<file path="src/rtl/clk_activity_monitor_if.sv">
// ============================================================================
// clk_activity_monitor_if
//
// Groups the measurement control and result signals of clk_activity_monitor.
// The clock and reset are kept outside the interface as plain ports.
//
// Parameters
//   NUM_CH : number of monitored channels (must match the monitor's NUM_CH)
//   CNT_W  : width of each per-channel edge count (must match the monitor)
//
// Signals
//   en           : measurement enable                  (master -> slave)
//   ch_in        : monitored clock-derived signals     (master -> slave)
//   edge_cnt     : latched rising-edge counts, channel i at [i*CNT_W +: CNT_W]
//   alive        : per-channel flag, latched count >= MIN_EDGES
//   stuck_any    : any alive bit is 0 in the latest result
//   result_valid : one-cycle pulse when a new result is latched
//   busy         : high while a measurement is running
//
// Modports
//   master : the side that drives en/ch_in and observes the results
//   slave  : the activity monitor itself
// ============================================================================
interface clk_activity_monitor_if #(
    parameter int NUM_CH = 4,
    parameter int CNT_W  = 9
);
    logic                      en;
    logic [NUM_CH-1:0]         ch_in;
    logic [NUM_CH*CNT_W-1:0]   edge_cnt;
    logic [NUM_CH-1:0]         alive;
    logic                      stuck_any;
    logic                      result_valid;
    logic                      busy;

    modport master (
        output en,
        output ch_in,
        input  edge_cnt,
        input  alive,
        input  stuck_any,
        input  result_valid,
        input  busy
    );

    modport slave (
        input  en,
        input  ch_in,
        output edge_cnt,
        output alive,
        output stuck_any,
        output result_valid,
        output busy
    );
endinterface

</file>
<file path="src/rtl/clk_activity_monitor.sv">
// ============================================================================
// clk_activity_monitor
//
// Counts rising edges on NUM_CH clock-derived signals over a fixed window of
// WINDOW clk cycles and reports, once per window, the per-channel counts, a
// per-channel alive flag (count >= MIN_EDGES) and a stuck_any summary flag.
// Windows run back to back while en is high; dropping en mid-window discards
// the partial window and keeps the last published result.
//
// Parameters
//   NUM_CH    : number of monitored channels
//   WINDOW    : window length in clk cycles, 2..65535
//   CNT_W     : width of each per-channel edge count (saturating)
//   MIN_EDGES : minimum edges per window for a channel to be alive
//
// Ports
//   clk   : single clock, all logic on its rising edge
//   rst_n : asynchronous active-low reset, released synchronously upstream
//   bus   : clk_activity_monitor_if.slave (en, ch_in in; results out)
//
// Build option
//   CLK_ACTIVITY_MONITOR_SYNC_EN : when defined, each channel passes through a
//   2-flop synchronizer ahead of the sample register (edge latency 3 cycles
//   instead of 1). Window, latch and reset behaviour are the same either way.
// ============================================================================
module clk_activity_monitor #(
    parameter int NUM_CH    = 4,
    parameter int WINDOW    = 256,
    parameter int CNT_W     = 9,
    parameter int MIN_EDGES = 1
) (
    input  logic                 clk,
    input  logic                 rst_n,
    clk_activity_monitor_if.slave bus
);

    localparam int                WIN_W    = $clog2(WINDOW);
    localparam logic [WIN_W-1:0]  WIN_LAST = WIN_W'(WINDOW - 1);

    typedef enum logic {
        IDLE,
        MEASURE
    } state_t;

    state_t state;
    state_t state_nx;

    // ------------------------------------------------------------------------
    // Input sampling and edge detection. These registers run in every state
    // so the first MEASURE cycle compares against a fresh previous sample.
    // ------------------------------------------------------------------------
    logic [NUM_CH-1:0] s;
    logic [NUM_CH-1:0] prev;
    logic [NUM_CH-1:0] rise;

`ifdef CLK_ACTIVITY_MONITOR_SYNC_EN
    logic [NUM_CH-1:0] sync1;
    logic [NUM_CH-1:0] sync2;

    always_ff @(posedge clk or negedge rst_n) begin
        if (!rst_n) begin
            sync1 <= '0;
            sync2 <= '0;
            s     <= '0;
            prev  <= '0;
        end else begin
            sync1 <= bus.ch_in;
            sync2 <= sync1;
            s     <= sync2;
            prev  <= s;
        end
    end
`else
    always_ff @(posedge clk or negedge rst_n) begin
        if (!rst_n) begin
            s    <= '0;
            prev <= '0;
        end else begin
            s    <= bus.ch_in;
            prev <= s;
        end
    end
`endif

    assign rise = s & ~prev;

    // ------------------------------------------------------------------------
    // FSM: state register plus next-state / output decode.
    // ------------------------------------------------------------------------
    logic win_last;
    logic busy_c;

    always_ff @(posedge clk or negedge rst_n) begin
        if (!rst_n) begin
            state <= IDLE;
        end else begin
            state <= state_nx;
        end
    end

    logic [WIN_W-1:0] win;

    always_comb begin
        state_nx = state;
        busy_c   = 1'b0;
        win_last = 1'b0;
        case (state)
            IDLE: begin
                if (bus.en) begin
                    state_nx = MEASURE;
                end
            end
            MEASURE: begin
                busy_c   = 1'b1;
                win_last = (win == WIN_LAST);
                if (!bus.en) begin
                    state_nx = IDLE;
                end
            end
            default: begin
                state_nx = IDLE;
            end
        endcase
    end

    // ------------------------------------------------------------------------
    // Per-channel accumulators. acc_inc is the accumulator value including
    // this cycle's edge, saturated, so the final window cycle is not lost and
    // alive is judged on the saturated count.
    // ------------------------------------------------------------------------
    logic [CNT_W-1:0]  acc     [NUM_CH];
    logic [CNT_W-1:0]  acc_inc [NUM_CH];
    logic [NUM_CH-1:0] alive_nx;

    always_comb begin
        for (int unsigned i = 0; i < NUM_CH; i++) begin
            acc_inc[i]  = acc[i];
            alive_nx[i] = 1'b0;
            if (rise[i] && (acc[i] != '1)) begin
                acc_inc[i] = acc[i] + 1'b1;
            end
            alive_nx[i] = (32'(acc_inc[i]) >= 32'(MIN_EDGES));
        end
    end

    // ------------------------------------------------------------------------
    // Window counter, accumulators and latched results.
    // The final window cycle latches even if en drops on that same cycle;
    // any other cycle with en low discards the partial window.
    // ------------------------------------------------------------------------
    logic [NUM_CH*CNT_W-1:0] edge_cnt_q;
    logic [NUM_CH-1:0]       alive_q;
    logic                    stuck_q;
    logic                    valid_q;

    always_ff @(posedge clk or negedge rst_n) begin
        if (!rst_n) begin
            win        <= '0;
            edge_cnt_q <= '0;
            alive_q    <= '0;
            stuck_q    <= 1'b0;
            valid_q    <= 1'b0;
            for (int unsigned i = 0; i < NUM_CH; i++) begin
                acc[i] <= '0;
            end
        end else begin
            valid_q <= 1'b0;
            if (state == MEASURE && win_last) begin
                win     <= '0;
                valid_q <= 1'b1;
                alive_q <= alive_nx;
                stuck_q <= ~&alive_nx;
                for (int unsigned i = 0; i < NUM_CH; i++) begin
                    edge_cnt_q[i*CNT_W +: CNT_W] <= acc_inc[i];
                    acc[i]                       <= '0;
                end
            end else if (state == MEASURE && bus.en) begin
                win <= win + 1'b1;
                for (int unsigned i = 0; i < NUM_CH; i++) begin
                    acc[i] <= acc_inc[i];
                end
            end else begin
                // IDLE, or an aborted window: hold counter and accumulators at 0.
                win <= '0;
                for (int unsigned i = 0; i < NUM_CH; i++) begin
                    acc[i] <= '0;
                end
            end
        end
    end

    // ------------------------------------------------------------------------
    // Outputs
    // ------------------------------------------------------------------------
    assign bus.edge_cnt     = edge_cnt_q;
    assign bus.alive        = alive_q;
    assign bus.stuck_any    = stuck_q;
    assign bus.result_valid = valid_q;
    assign bus.busy         = busy_c;

endmodule

</file>
<file path="src/flat_wrapper.sv">
// flat-port wrapper written by rule: the top's interface ports become plain ports
module clk_activity_monitor_flat 
#(
    parameter int NUM_CH    = 4,
    parameter int WINDOW    = 256,
    parameter int CNT_W     = 9,
    parameter int MIN_EDGES = 1
)
  (clk, rst_n, bus_en, bus_ch_in, bus_edge_cnt, bus_alive, bus_stuck_any, bus_result_valid, bus_busy);
  clk_activity_monitor_if #(.NUM_CH(NUM_CH), .CNT_W(CNT_W)) bus_i ();
  input  logic clk;
  input  logic rst_n;
  input wire logic [$bits(bus_i.en)-1:0] bus_en;
  input wire logic [$bits(bus_i.ch_in)-1:0] bus_ch_in;
  output wire logic [$bits(bus_i.edge_cnt)-1:0] bus_edge_cnt;
  output wire logic [$bits(bus_i.alive)-1:0] bus_alive;
  output wire logic [$bits(bus_i.stuck_any)-1:0] bus_stuck_any;
  output wire logic [$bits(bus_i.result_valid)-1:0] bus_result_valid;
  output wire logic [$bits(bus_i.busy)-1:0] bus_busy;
  assign bus_i.en = bus_en;
  assign bus_i.ch_in = bus_ch_in;
  assign bus_edge_cnt = bus_i.edge_cnt;
  assign bus_alive = bus_i.alive;
  assign bus_stuck_any = bus_i.stuck_any;
  assign bus_result_valid = bus_i.result_valid;
  assign bus_busy = bus_i.busy;
  clk_activity_monitor #(.NUM_CH(NUM_CH), .WINDOW(WINDOW), .CNT_W(CNT_W), .MIN_EDGES(MIN_EDGES)) u_core (.clk(clk), .rst_n(rst_n), .bus(bus_i));
endmodule
</file>
<file path="config.mk">
export PLATFORM = ihp-sg13g2
export DESIGN_NAME = clk_activity_monitor_flat
export DESIGN_NICKNAME = d
export VERILOG_FILES = /design/src/rtl/clk_activity_monitor_if.sv /design/src/rtl/clk_activity_monitor.sv /design/src/flat_wrapper.sv
export SDC_FILE = /design/constraint.sdc
export NUM_CORES = 1
export LEC_CHECK = 0
export ABC_AREA = 1
export BUFFER_PORTS_ARGS = -buffer_cell sg13g2_buf_2
export CORE_MARGIN = 24
export CORE_UTILIZATION = 52
export DETAILED_ROUTE_END_ITERATION = 16
export GPL_TIMING_DRIVEN = 0
export PLACE_DENSITY = 0.78
export SYNTH_ARGS = -nofsm -noshare
export SYNTH_HDL_FRONTEND = slang
export SYNTH_SLANG_ARGS = --single-unit
</file>
<file path="constraint.sdc">
create_clock -name clk -period 1.2 [get_ports clk]
set_input_delay 0.24 -clock clk [delete_from_list [all_inputs] [get_ports clk]]
set_output_delay 0.24 -clock clk [all_outputs]
set_load 0.02 [all_outputs]
</file>
# == Word-level counts from Yosys, hierarchy flattened ==
# Index checks and enable logic that the tools add are counted.
# totals
register_bits,95
latchBits,0
mem_bits_rw,0
rom_bits,0
word_cells,48
n_memories,0
# op_classes
n_addsub,5
multipliers,0
div_mod_pow,0
n_lt_le_gt_ge,4
eq_ne,5
shift,0
mux,12
bitwise,2
reduce_logical,8
# ops
op,n
two-way mux 36 bit,2
"adder 9 x 1 -> 9 bit, second input constant",4
">= comparator 9 x 1 -> 1 bit, second input constant",4
two-way mux 9 bit,4
"!= test 9 bit, second input constant",4
two-way mux 8 bit,2
"adder 8 x 1 -> 8 bit, second input constant",1
"== test 8 bit, second input constant",1
logical AND 1 bit,6
AND 4 bit,1
two-way mux 1 bit,4
NOT 4 bit,1
AND reduction 4 bit,1
zero test 1 bit,1

# == Longest topological paths before layout ==
# Gate-level depths: netlist of the first run.
# depth
depth_word,7
ltp_mapped,18
depth_no_buf,17

# == Worst setup path before layout of the first run ==
# No wires, ideal clock.
# synth_path
kind,flip-flop to flip-flop
startpoint,reg u_core.acc[11] in the netlist's numbering
endpoint,"reg u_core.stuck_q, in the netlist u_core.bus.stuck_any"
setup_time_ns,0.117
t_arrival_ns,1.232
setup_slack_ns,-0.150
stages_incl_launch_ff,13
period_less_slack_ns,1.350
cell_sequence,dfrbpq_1 -> nand3_1 -> nor2_2 -> nand3_1 -> nand3_1 -> xor2_1 -> nor2b_1 -> nand2_1 -> nor2_2 -> nor2_1 -> nand2_2 -> nor2_2 -> nor2b_2
# synth_between
elab_chain_cells,6
word_cells_on_any_way,7
cone_classes,add/sub: 1; order compare: 1; eq/ne: 1; mux: 1; reduce/logical: 3
# synth_rtl
element,line,source
"start, declared",clk_activity_monitor.sv:131,logic [CNT_W-1:0] acc [NUM_CH];
"start signal, assigned by index",clk_activity_monitor.sv:180,acc[i] <= acc_inc[i];
"parallel branches: the longest is 2 deep, another holds adder 9 x 1 -> 9 bit",n/a,
two-way mux 9 bit *,clk_activity_monitor.sv:139,if (rise[i] && (acc[i] != '1)) begin
>= comparator 9 x 1 -> 1 bit *,clk_activity_monitor.sv:142,alive_nx[i] = (32'(acc_inc[i]) >= 32'(MIN_EDGES));
AND reduction 4 bit *,clk_activity_monitor.sv:172,stuck_q <= ~&alive_nx;
zero test 1 bit *,clk_activity_monitor.sv:172,
"end signal, assigned",clk_activity_monitor.sv:172,
"end, declared",clk_activity_monitor.sv:153,logic stuck_q;
# Mark *: on every way between the ends.
# A chain may end at the register's enable or synchronous reset.

# == Worst setup path after layout of the first run ==
# layout_path
startpoint,reg u_core.acc[29] in the netlist's numbering
endpoint,"reg u_core.stuck_q, in the netlist u_core.bus.stuck_any"
# The elaborated chain is that of the path after synthesis.

==> results.txt, run 1 <==
- Die X-Extent: 168.8 microns
- When the netlist entered floorplanning its net count stood at 447.
* Setup slack after layout: -0.4171 ns
* Dominant cell type by area after synthesis: dfrbpq_1
- Quantity of I/O buffers inserted on ports: 49
- Sum of negative setup slack: -16.67 ns
- Detailed placement finished with a half-perimeter wire length of 10.57 mm.
- Headroom to the max-slew limit came out at 0.8894.
- Dividing the detail-routed wire length by the instance count gives 30.93 microns.
* DRC violations left: 0
* Required time of the worst setup path: 1.42 ns
- For this run, the register share of the synthesized area comes to 0.6133.
- Total length of routed wires: 21.00 mm
- Power spread over the standard cell area amounts to 572.3 nW/um^2.
* Top-level I/O count: 50
- In this run the worst path has a maximum fanout of 3.
* Distinct cell type count after synthesis: 25
- Total power consumption of the routed design: 0.006563 W
- Setup crit end kind: flip-flop
- Of the total power, registers draw 0.656.
* Top_reg_cell synth: dfrbpq_1
* Antenna diode count: 0
* Count of H-tree levels built during CTS: 4
* Hold path startpoint: u_core.s[0]
- Number of clock sinks seen by CTS: 95
- Of the total power, the share spent switching nets is 0.1534.
- The flow ran to the end, but the final reports show violations.
* Number of buffers on the longest clock path: 2
- Peak supply drop: 7.368 mV
- Pins over their fanout limit: 1
- Average vias per placed instance: 6.389
- Dominant cell by count in the synthesized netlist: dfrbpq_1
- Slew Viols, Final: 0
- Remaining number of nets flagged by the antenna check after routing: 0
* Reg clk slew, reported paths: 0.04 ns
* Mean instance size in the synthesized netlist: 17.25 sq um
- The later pin in the worst-skew pair is clocked with a latency of 0.34 ns.
* Largest net degree at the start of global routing: 17
- In the final layout, the share of cells above drive strength 1 is 0.4065.
- Iteration-0 DRC count of the detailed router: 384
- The number of antenna violations at the first check in global routing is 0.
* Maximum frequency from static timing analysis: 0.6184 GHz
- Final hold analysis gives a worst-case slack of 0.2079 ns.
- The tightest min-delay check is of the flip-flop to flip-flop type.
- The most critical setup path has its startpoint at u_core.acc[29].
- For this run, the number of Yosys warnings is 1.
* GRT Overall Usage: 0.08784
* Launch instance of the worst register-to-register path: u_core.acc[29]
- In this run the register-to-register setup slack is -0.42 ns.
* Max cap viols: 0
- Internal power: 0.005556 W
* Initial core utilization: 0.5375
- Number of vias in the routed layout: 4338
- The share of total power dissipated in combinational logic is 0.041.
- Area of the placeable core: 14120 sq um
* Proportion of netlist area held by the largest area contributor: 0.6133
- Root buffer cell: buf_4
- Synthesis-to-finish area growth: 51.12%
* Count of mapped cells out of synthesis: 440
- TritonCTS built the clock tree.
- Worst setup path class: flip-flop to flip-flop
- During tapcell insertion the tool placed 0 well taps.
* CTS Buf Count: 17
* Crit path arrival time: 1.84 ns
- The total overflow left after global routing is 0.
* Area contributors post-synth: dfrbpq_1 61%, nand2_1 8.0%, nor2_1 5.9%, o21ai_1 3.6%, inv_1 3.0%
* Unrepaired setup endpoints after global routing: true
* Worst-margin pin slew: 0.2774 ns
- The via count of the first global-routing pass came to 3975.
- The smallest clock period supported by the final layout is computed as 1.617 ns.
- The first global-routing pass estimated 28.45 mm of wire.
* Area of the mapped netlist: 7588 sq um
- Top cells by count, synth: 95 x dfrbpq_1, 84 x nand2_1, 62 x nor2_1, 42 x inv_1, 30 x o21ai_1
- The share of total power dissipated in the clock network is 0.303.
- The die covers 28490 sq um.
- The congestion estimate from routability-driven global placement came to 0.5023.
- Leakage power summed over all cells: 290.9 nW
- STA classifies the critical path startpoint as a flip-flop.
- Across the routed clock network, the largest skew measured is 0.005239 ns.
- Switching component of the power: 0.001007 W
* Number of register bits inferred by synthesis: 95
* Final Hold Viols: 0
- The die is 168.8 microns tall.
* Final setup violation count: 82
* Final worst path period share: 1.348
* Number of nets in the layout: 673
* Num rows: 31
- Failing checks: fanout limit, setup timing
- For this run, the detailed router's first-pass iteration total came to 5.
==> worst paths after layout <==
check | to | depth (start not counted)
worst min register to register | u_core.prev[0] | 0
worst max-delay path | u_core.bus.stuck_any | 12
min in group asynchronous | u_core.bus.stuck_any | 3
worst max register to register | u_core.bus.stuck_any | 12
max in group asynchronous | u_core.acc[2] | 4
worst min-delay path | u_core.prev[0] | 0
==> cell families after synthesis <==
family | synth area share
flops | 0.6133
buf+inv | 0.04926
xor+xnor | 0.02869
compound gates | 0.05930
simple gates | 0.2351
mux | 0.01435
==> power by group through the flow <==
| stage | clock network (W) | logic, W | registers (W) |
|---|---|---|---|
| finish | 0.00199 | 0.000269 | 0.00430 |
| global route | 0.00212 | 0.000284 | 0.00430 |
| global placement | 0 | 0.000117 | 0.00435 |
| detailed placement | 0 | 0.000139 | 0.00435 |
| CTS | 0.00196 | 0.000223 | 0.00430 |
| floorplan | 0 | 0.0000543 | 0.00435 |
==> layer usage <==
metal | track usage | wire length (microns)
Metal2 | 0.2450 | 11090
Metal3 | 0.1166 | 7715
Metal4 | 0.005200 | 2186
Metal5 | 0 | 12
==> per-stage QoR <==
stage | worst slack [ns] | util | instances | instance area (sq um)
finish | -0.4171 | 0.8122 | 679 | 11470
global route | -0.5000 | 0.8122 | 679 | 11470
CTS | -0.1562 | 0.7649 | 662 | 10800
detailed placement | -0.5369 | 0.5894 | 520 | 8321
global placement | -0.4164 | 0.5734 | 489 | 8096
floorplan | -0.1372 | - | 440 | 7651
==> cell usage in the layout (no fill, tap or decap), types with 21 or more instances in the layout <==
cell and instances:
nand2_1 42, inv_1 36, dfrbpq_2 21, nor2_2 49
buf_8 32, nand3_1 24, buf_2 62, o21ai_1 30
buf_16 25, nand2_2 45, buf_1 121, dfrbpq_1 74
==> state kept, by name, indices dropped and copies added, names as in the netlist <==
signal                   flops
u_core.bus.edge_cnt         36
u_core.bus.alive             4
u_core.s                     4
u_core.bus.stuck_any         1
u_core.win                   8
u_core.bus.result_valid      1
u_core.prev                  4
u_core.acc                  36
u_core.state                 1
==> final cells by class <==
cell class	instances	area (sq um)
clock inverter	1	5.443
sequential	95	4692
clock buffer	31	493.5
multi-input combinational	290	3006
inverter	43	279.4
buffer	6	272.2
fill	440	2651
timing repair buffer	213	2718
==> repair_timing <==
item	in CTS	in global routing
hold endpoints to repair	5	0
gates resized for setup	154	92
hold buffers	5	0
setup endpoints to repair	78	85
pin swaps	60	32
setup buffers	114	59
==> critical path: stages, from the launching register on <==
cell and delay (ns):
dfrbpq_1 0.21, nand2_2 0.09, nor2_2 0.12, buf_1 0.15, nand4_1 0.20, buf_1 0.13, a21oi_1 0.11, nand3_1 0.13
nor3_2 0.16, nor2_2 0.08, nand2_2 0.05, nor2_2 0.04, nor2b_2 0.04
(Power assumes the default switching activity.)
==> inputs of run 2 (changes only) <==
--- a/config.mk
+++ b/config.mk
@@ -8,10 +8,11 @@
 export ABC_AREA = 1
 export BUFFER_PORTS_ARGS = -buffer_cell sg13g2_buf_2
 export CORE_MARGIN = 24
-export CORE_UTILIZATION = 52
+export CORE_UTILIZATION = 57
+export CTS_CLUSTER_DIAMETER = 80
 export DETAILED_ROUTE_END_ITERATION = 16
 export GPL_TIMING_DRIVEN = 0
-export PLACE_DENSITY = 0.78
+export PLACE_DENSITY = 0.81
 export SYNTH_ARGS = -nofsm -noshare
 export SYNTH_HDL_FRONTEND = slang
 export SYNTH_SLANG_ARGS = --single-unit
==> constraint.sdc (replaced) <==
create_clock -name clk -period 1.51 [get_ports clk]
set_input_delay 0.302 -clock clk [delete_from_list [all_inputs] [get_ports clk]]
set_output_delay 0.302 -clock clk [all_outputs]
set_load 0.02 [all_outputs]
==> results.txt, run 2 (synthesis results as in run 1) <==
* First-pass GRT wire length: 22.28 mm
* Antenna diode count: 0
- Fraction of layout instances using a drive strength above 1: 0.2577
- Total length of routed wires: 15.10 mm
* Total power consumption of the routed design: 0.004956 W
- The number of cells on the worst reg-to-reg path is 14.
- Setup violations remaining at the end of the flow were counted as 3.
* Slew Viols, Final: 0
- In this run the power density over the cells is 528.0 nW/um^2.
- On the final layout, the worst hold slack is 0.04781 ns.
* GRT Overall Usage: 0.07418
- Maximum frequency from static timing analysis: 0.6393 GHz
- For the worst setup path, the data required time is 1.74 ns.
* Place WS: -0.3915 ns
- Clock-pin slew was measured on the worst setup and hold paths at 0.04 ns.
- Number of vias in the routed layout: 3532
- DRT Metal2 WL: 8.218 mm
- Worst-margin pin slew: 0.3233 ns
- Wire segments on Metal4 add up to 674 microns in the final route.
- The worst path in the final design needs a cycle of 1.564 ns, including I/O delays and setup.
* Synthesis-to-finish area growth: 23.70%
* Top-level I/O count: 50
- The later pin in the worst-skew pair is clocked with a latency of 0.34 ns.
* CTS Buf Count: 17
* Largest net degree at the start of global routing: 17
- In the routed design, unresolved DRC markers number 0.
- Root buffer cell: buf_4
- The min-delay analysis places its worst path in the category input pin to flip-flop.
- The final reports fail on fanout limit, setup timing.
- The number of antenna violations at the first check in global routing is 0.
- The max-fanout violation count was 1.
* Outcome: finished, violations left
* Area of the placeable core: 12630 sq um
* Peak supply drop: 7.386 mV
* Setup skew after layout: 0.005926 ns
- Element type at the critical path start: flip-flop
- Number of clock sinks seen by CTS: 95
- Initial core utilization: 0.6009
* Metal3 Wirelength: 6.176 mm
- Once layout is complete, the cells apart from fillers number 586.
- Launch instance of the worst register-to-register path: u_core.acc[2]
- The first detailed-routing pass ran for 4 iterations.
* Commonest non-fill, non-tap cell in the layout: dfrbpq_1
- Relative slew margins: 0.8711
- The flow inserted 0 tap cells.
- Setup slack, reg-to-reg: -0.05 ns
* Share of the core filled with cells: 0.7432
- In the final layout, the multi-input gates occupy 2669 sq um.
- Sum of net half-perimeters after detailed placement: 10.72 mm
- For this run the aggregate overflow at the end of global routing stands at 0.
* Leakage power summed over all cells: 269.3 nW
- Unrepaired setup endpoints after global routing: true
* Final GP Congestion: 0.5073
* Register area: 4678 sq um
- The worst setup path is captured at a flip-flop.
* Num rows: 29
- Data on the critical path arrives at its endpoint at 1.79 ns.
- Critical register-to-register path endpoint: u_core.bus.stuck_any
* TritonCTS clock tree: built
* Die X-Extent: 163.4 microns
* Number of buffers on the longest clock path: 2
- Of all nets on the critical path, the largest fanout is 4.
- Once routing completed, OpenROAD measured the worst setup slack at -0.05429 ns.
- Worst setup path endpoint: u_core.bus.stuck_any
- Max cap viols: 0
- The library cells used most frequently in the layout, excluding fill and tap cells, are 82 x dfrbpq_1, 70 x nand2_1, 65 x buf_1.
- Drt wl/cell: 25.77 microns
- Count of H-tree levels built during CTS: 4
* Iteration-0 DRC count of the detailed router: 283
- Final worst path period share: 1.036
- Remaining number of nets flagged by the antenna check after routing: 0
* Number of fill cells in the layout: 523
- Once placement completed, the tool counted placed cells totaling 518.
- Buffers placed on the I/O ports in this run total 49.
- Die Span Y: 163.4 microns
* Hold-fix buffers at CTS: 0
* Via count of the first global-routing pass: 3376
* Number of nets in the layout: 594
- After detailed routing, the number of vias per cell comes to 6.027.
* Source of the critical timing path: u_core.acc[2]
- The die covers 26690 sq um.
* Worst setup path class: flip-flop to flip-flop
- Final Hold Viols: 0
==> run 2: report_power, final <==
part | total, W | internal, W | switching (W)
combinational | 0.000136 | 0.0000487 | 0.0000872
clock | 0.00140 | 0.000802 | 0.000599
sequential | 0.00342 | 0.00341 | 0.00000661
total | 0.00496 | 0.00426 | 0.000693
==> run 2: area by class of cell <==
class,instances,share of cell area
plain buffers,10,0.01604
clock buffers,17,0.04176
clock inverters,1,0.0005799
inverters,43,0.02687
multi-input cells,290,0.2844
flip-flops and latches,95,0.4984
repair buffers,130,0.1320
==> run 2: critical path: stages (launching register included) <==
cell,delay (ns)
dfrbpq_1,0.22
nand2_2,0.09
nor2_2,0.08
nand3_1,0.10
buf_4,0.10
nand3_1,0.07
buf_1,0.10
nand2b_1,0.08
a21oi_1,0.12
nand3_1,0.12
nor2_1,0.09
nand3_1,0.13
nand2_2,0.06
nor2_2,0.04
nor2b_2,0.04
==> run 2: timing repair <==
| action | 4_1_cts | 5_1_grt |
|---|---|---|
| setup buffers | 11 | 41 |
| setup endpoints to repair | 77 | 64 |
| pin swaps | 4 | 32 |
| resized for setup | 44 | 43 |
==> run 2: through the flow <==
| stage | setup TNS, ns | instance area (sq um) |
|---|---|---|
| 5_1_grt | -0.4028 | 9386 |
| 4_1_cts | 0 | 8940 |
| 6_report | -0.07814 | 9386 |
| 3_3_place_gp | -13.87 | 8032 |
| 3_5_place_dp | -20.90 | 8243 |
| 2_1_floorplan | 0 | 7588 |
==> run 2: worst min-delay path by stage <==
| stage | start | endpoint | slack, ns | cells after the start |
|---|---|---|---|---|
| finish | bus_ch_in[3] | u_core.s[3] | 0.05 | 1 |
| global route | bus_ch_in[3] | u_core.s[3] | 0.009 | 1 |
| CTS | bus_ch_in[3] | u_core.s[3] | 0.03 | 1 |
| detailed placement | u_core.s[2] | u_core.prev[2] | 0.20 | 0 |
| global placement | u_core.s[1] | u_core.prev[1] | 0.20 | 0 |
| floorplan | u_core.s[0] | u_core.prev[0] | 0.19 | 0 |
==> run 2: per-layer routing <==
layer	GRT usage	part of all wire	vias up
Metal1	-	-	1781
Metal2	0.1952	0.54	1616
Metal3	0.1102	0.41	131
Metal4	0.0008530	0.045	4
Metal5	0	0.0021	-
==> inputs of run 3 (changes only) <==
--- a/config.mk
+++ b/config.mk
@@ -5,7 +5,6 @@
 export SDC_FILE = /design/constraint.sdc
 export NUM_CORES = 1
 export LEC_CHECK = 0
-export ABC_AREA = 1
 export BUFFER_PORTS_ARGS = -buffer_cell sg13g2_buf_2
 export CORE_MARGIN = 24
 export CORE_UTILIZATION = 57
==> results.txt, run 3 <==
- Synthesis instantiated 29 different standard cells from the library.
- GRT Overall Usage: 0.06971
- The worst setup path is captured at a flip-flop.
- Antenna violations before repair: 0
* Final GP Congestion: 0.4999
* Required time of the worst setup path: 1.73 ns
- Area contributors post-synth: dfrbpq_1 62%, mux2_1 4.9%, o21ai_1 4.9%, nor2_1 4.3%, nand2_1 4.1%
- Antenna diode count: 0
- At the pin with the least slew margin, the transition time is 0.3416 ns.
- Taps Inserted: 0
- The share of total power dissipated in sequential elements is 0.699.
- Iteration count of the initial detailed-routing pass: 6
* Count of mapped cells out of synthesis: 381
* Fraction of layout instances using a drive strength above 1: 0.1866
- Average vias per placed instance: 6.287
- Clk Latency, worst-skew pair: 0.34 ns
- CP max stage cell: dfrbpq_1
* Area of the mapped netlist: 7479 sq um
* Mean instance size in the synthesized netlist: 19.63 sq um
* Unrepaired setup endpoints after global routing: false
- The worst setup path is launched from a flip-flop.
* Failing checks: fanout limit
- Leakage power summed over all cells: 299.1 nW
- Proportion of netlist area held by the largest area contributor: 0.6223
- Number of nets in the layout: 485
* Number of cells in the design after placement: 458
- In this run the worst path has a maximum fanout of 8.
- Outcome: finished, violations left
* Dominant cell by count in the synthesized netlist: dfrbpq_1
* Dominant cell type by area after synthesis: dfrbpq_1
* Relative slew margins: 0.8637
- Num rows: 29
- Clock tree synthesis found a total of 95 sinks.
- Register area: 4656 sq um
* Top_reg_cell synth: dfrbpq_1
- TritonCTS created 17 clock buffers.
- VDD sags by at most 8.270 mV.
- Max-cap violations in this run came to 0.
- Number of register bits inferred by synthesis: 95
- After layout, the minimum clock period comes to 1.419 ns.
- The clock passes through at most 2 buffers.
* Number of fill cells in the layout: 579
- Die Span Y: 162.5 microns
- The routed layout has 2999 vias.
* Worst-path cell chain: and4_2 -> and4_1 -> a21o_1 -> buf_2 -> buf_2 -> buf_2 -> buf_2 -> nor2_1
- Maximum frequency from static timing analysis: 0.7049 GHz
- Commonest non-fill, non-tap cell in the layout: dfrbpq_1
- Entering global routing, the biggest net connects 17 pins.
- The path class of the tightest hold or removal check is input pin to flip-flop.
- Fraction of power spent switching nets: 0.1330
- Of the total power, the clock network draws 0.282.
- Top Family by Delay on Critical Path: buffers and inverters
* Synthesis Warnings: 1
- Die X-Extent: 162.5 microns
- The max-fanout violation count is 1.
- Dividing the detail-routed wire length by the instance count gives 27.69 microns.
* Internal power: 0.004242 W
- Summing all multi-input logic gate instances after layout gives 2640 sq um.
- Synthesis-to-finish area growth: 14.39%
* Final worst path period share: 0.9394
- Summed over all nets, the switching power comes to 0.0006507 W.
- For this run the aggregate overflow at the end of global routing stands at 0.
* TritonCTS clock tree: built
- Total length of routed wires: 13.21 mm
- The cell that appears most often on the critical path is buf_2.
* DRC violations left: 0
* Crit path largest cell delay: 0.21 ns
* Buf/Inv on CP: 4
* Power per cell area: 571.9 nW/um^2
* Highest-count cells in the layout ignoring fill and taps: 94 x dfrbpq_1, 65 x buf_2, 44 x nor2_1
- Sum of net half-perimeters after detailed placement: 10.20 mm
- Final Hold Viols: 0
- Slew Viols, Final: 0
- Synthesis produced a netlist with a net count of 388.
- Top cells by count, synth: 95 x dfrbpq_1, 44 x nor2_1, 42 x nand2_1, 40 x o21ai_1, 20 x mux2_1
- The H-tree was split into 4 levels.
- In this run the remaining antenna-violating nets after routing total 0.
- 50 I/O pins were placed.
- The region available for standard cell placement spans 12520 sq um.
- The cell sitting at the root of the clock tree is a buf_4.
* Share of synthesized area occupied by flip-flops and latches: 0.6223
- Iteration-0 DRC count of the detailed router: 152
* Final cell count without fillers: 477
- Crit path arrival time: 1.64 ns
- Total die area: 26420 sq um
* Worst setup path class: flip-flop to flip-flop
* Sum of negative setup slack: 0 ns
- The first global-routing pass estimated 20.63 mm of wire.
- During placement, the flow inserted port buffers numbering 49.
- Across the routed clock network, the largest skew measured is 0.005037 ns.
* Initial core utilization: 0.5972
* Final setup violation count: 0
* Via count of the first global-routing pass: 3042
- After clock tree synthesis, the clock-pin slew on the worst setup and hold paths is 0.03 ns.
- Combinational share of power: 0.019
- Buffers inserted to repair hold after CTS numbered 0.
==> run 3: changes by cell type in the layout (fill, tap and decap cells not counted), sizes merged, moves of 12 or more <==
cell / previous run / this run
mux2: 6 / 20
nand2: 87 / 42
nand3: 24 / 12
buf: 157 / 106
nor2: 67 / 44
inv: 44 / 11
==> run 3: path summary, 6_finish.rpt <==
| kind | start | to | slack [ns] | cells past startpoint |
|---|---|---|---|---|
| setup / recovery | u_core.win[2] | u_core.acc[34] | 0.09 | 8 |
| hold / removal | bus_ch_in[2] | u_core.s[2] | 0.05 | 1 |
| setup reg to reg | u_core.win[2] | u_core.acc[34] | 0.09 | 8 |
| hold reg to reg | u_core.s[2] | u_core.prev[2] | 0.22 | 0 |
| max in group asynchronous | rst_n | u_core.bus.edge_cnt[15] | 0.69 | 4 |
| min in group asynchronous | rst_n | u_core.bus.edge_cnt[32] | 0.45 | 3 |
==> run 3: cells by family after synthesis <==
| group | synth area share |
|---|---|
| simple gates | 0.1997 |
| flops | 0.6223 |
| compound gates | 0.06768 |
| buf+inv | 0.02499 |
| mux | 0.04852 |
| xor+xnor | 0.03688 |
==> run 3: routing by layer <==
metal / share of wire / vias up / routed length, microns / GRT usage
Metal1: - / 1571 / - / -
Metal2: 0.56 / 1366 / 7361 / 0.1832
Metal3: 0.42 / 62 / 5563 / 0.1045
Metal4: 0.022 / 0 / 285 / 0
Metal5: 0 / - / 0 / 0
==> run 3: per-stage QoR <==
| stage | setup WS, ns | total power, W | hold slack, ns | utilization | area (sq um) |
|---|---|---|---|---|---|
| after floorplan | 0.3291 | 0.003487 | 0.2007 | - | 7479 |
| after global placement | -0.1682 | 0.003537 | 0.2069 | 0.6327 | 7923 |
| after detailed placement | -0.1035 | 0.003549 | 0.2122 | 0.6489 | 8127 |
| after CTS | 0.03933 | 0.004923 | 0.03062 | 0.6818 | 8539 |
| after global routing | 0.005694 | 0.005017 | 0.003012 | 0.6831 | 8555 |
| final | 0.09143 | 0.004893 | 0.05022 | 0.6831 | 8555 |
==> run 3: power groups by stage <==
stage          logic (W)  clock network, W  registers, W
4_1_cts        0.0000965           0.00141       0.00342
3_5_place_dp   0.0000946                 0       0.00345
2_1_floorplan  0.0000323                 0       0.00345
6_report       0.0000952           0.00138       0.00342
3_3_place_gp   0.0000783                 0       0.00346
5_1_grt         0.000106           0.00149       0.00342
==> run 3: cell type report <==
| type | count | area share |
|---|---|---|
| inverters | 10 | 0.007847 |
| repair buffers | 78 | 0.07890 |
| multi-input cells | 265 | 0.3086 |
| flip-flops and latches | 95 | 0.5442 |
| clock inverters | 1 | 0.0006363 |
| clock buffers | 17 | 0.04581 |
| plain buffers | 11 | 0.01400 |
==> run 3: worst register-to-register path: stages, from the launching register on <==
cell and delay (ns):
dfrbpq_1 0.21, and4_2 0.21, and4_1 0.21, a21o_1 0.12
buf_2 0.09, buf_2 0.14, buf_2 0.13, buf_2 0.15
nor2_1 0.07
==> run 3: repair_timing <==
| item | 4_1_cts | 5_1_grt |
|---|---|---|
| setup buffers | 0 | 1 |
| gates cloned | 0 | 0 |
| resized for setup | 6 | 5 |
| setup endpoints to repair | 32 | 52 |
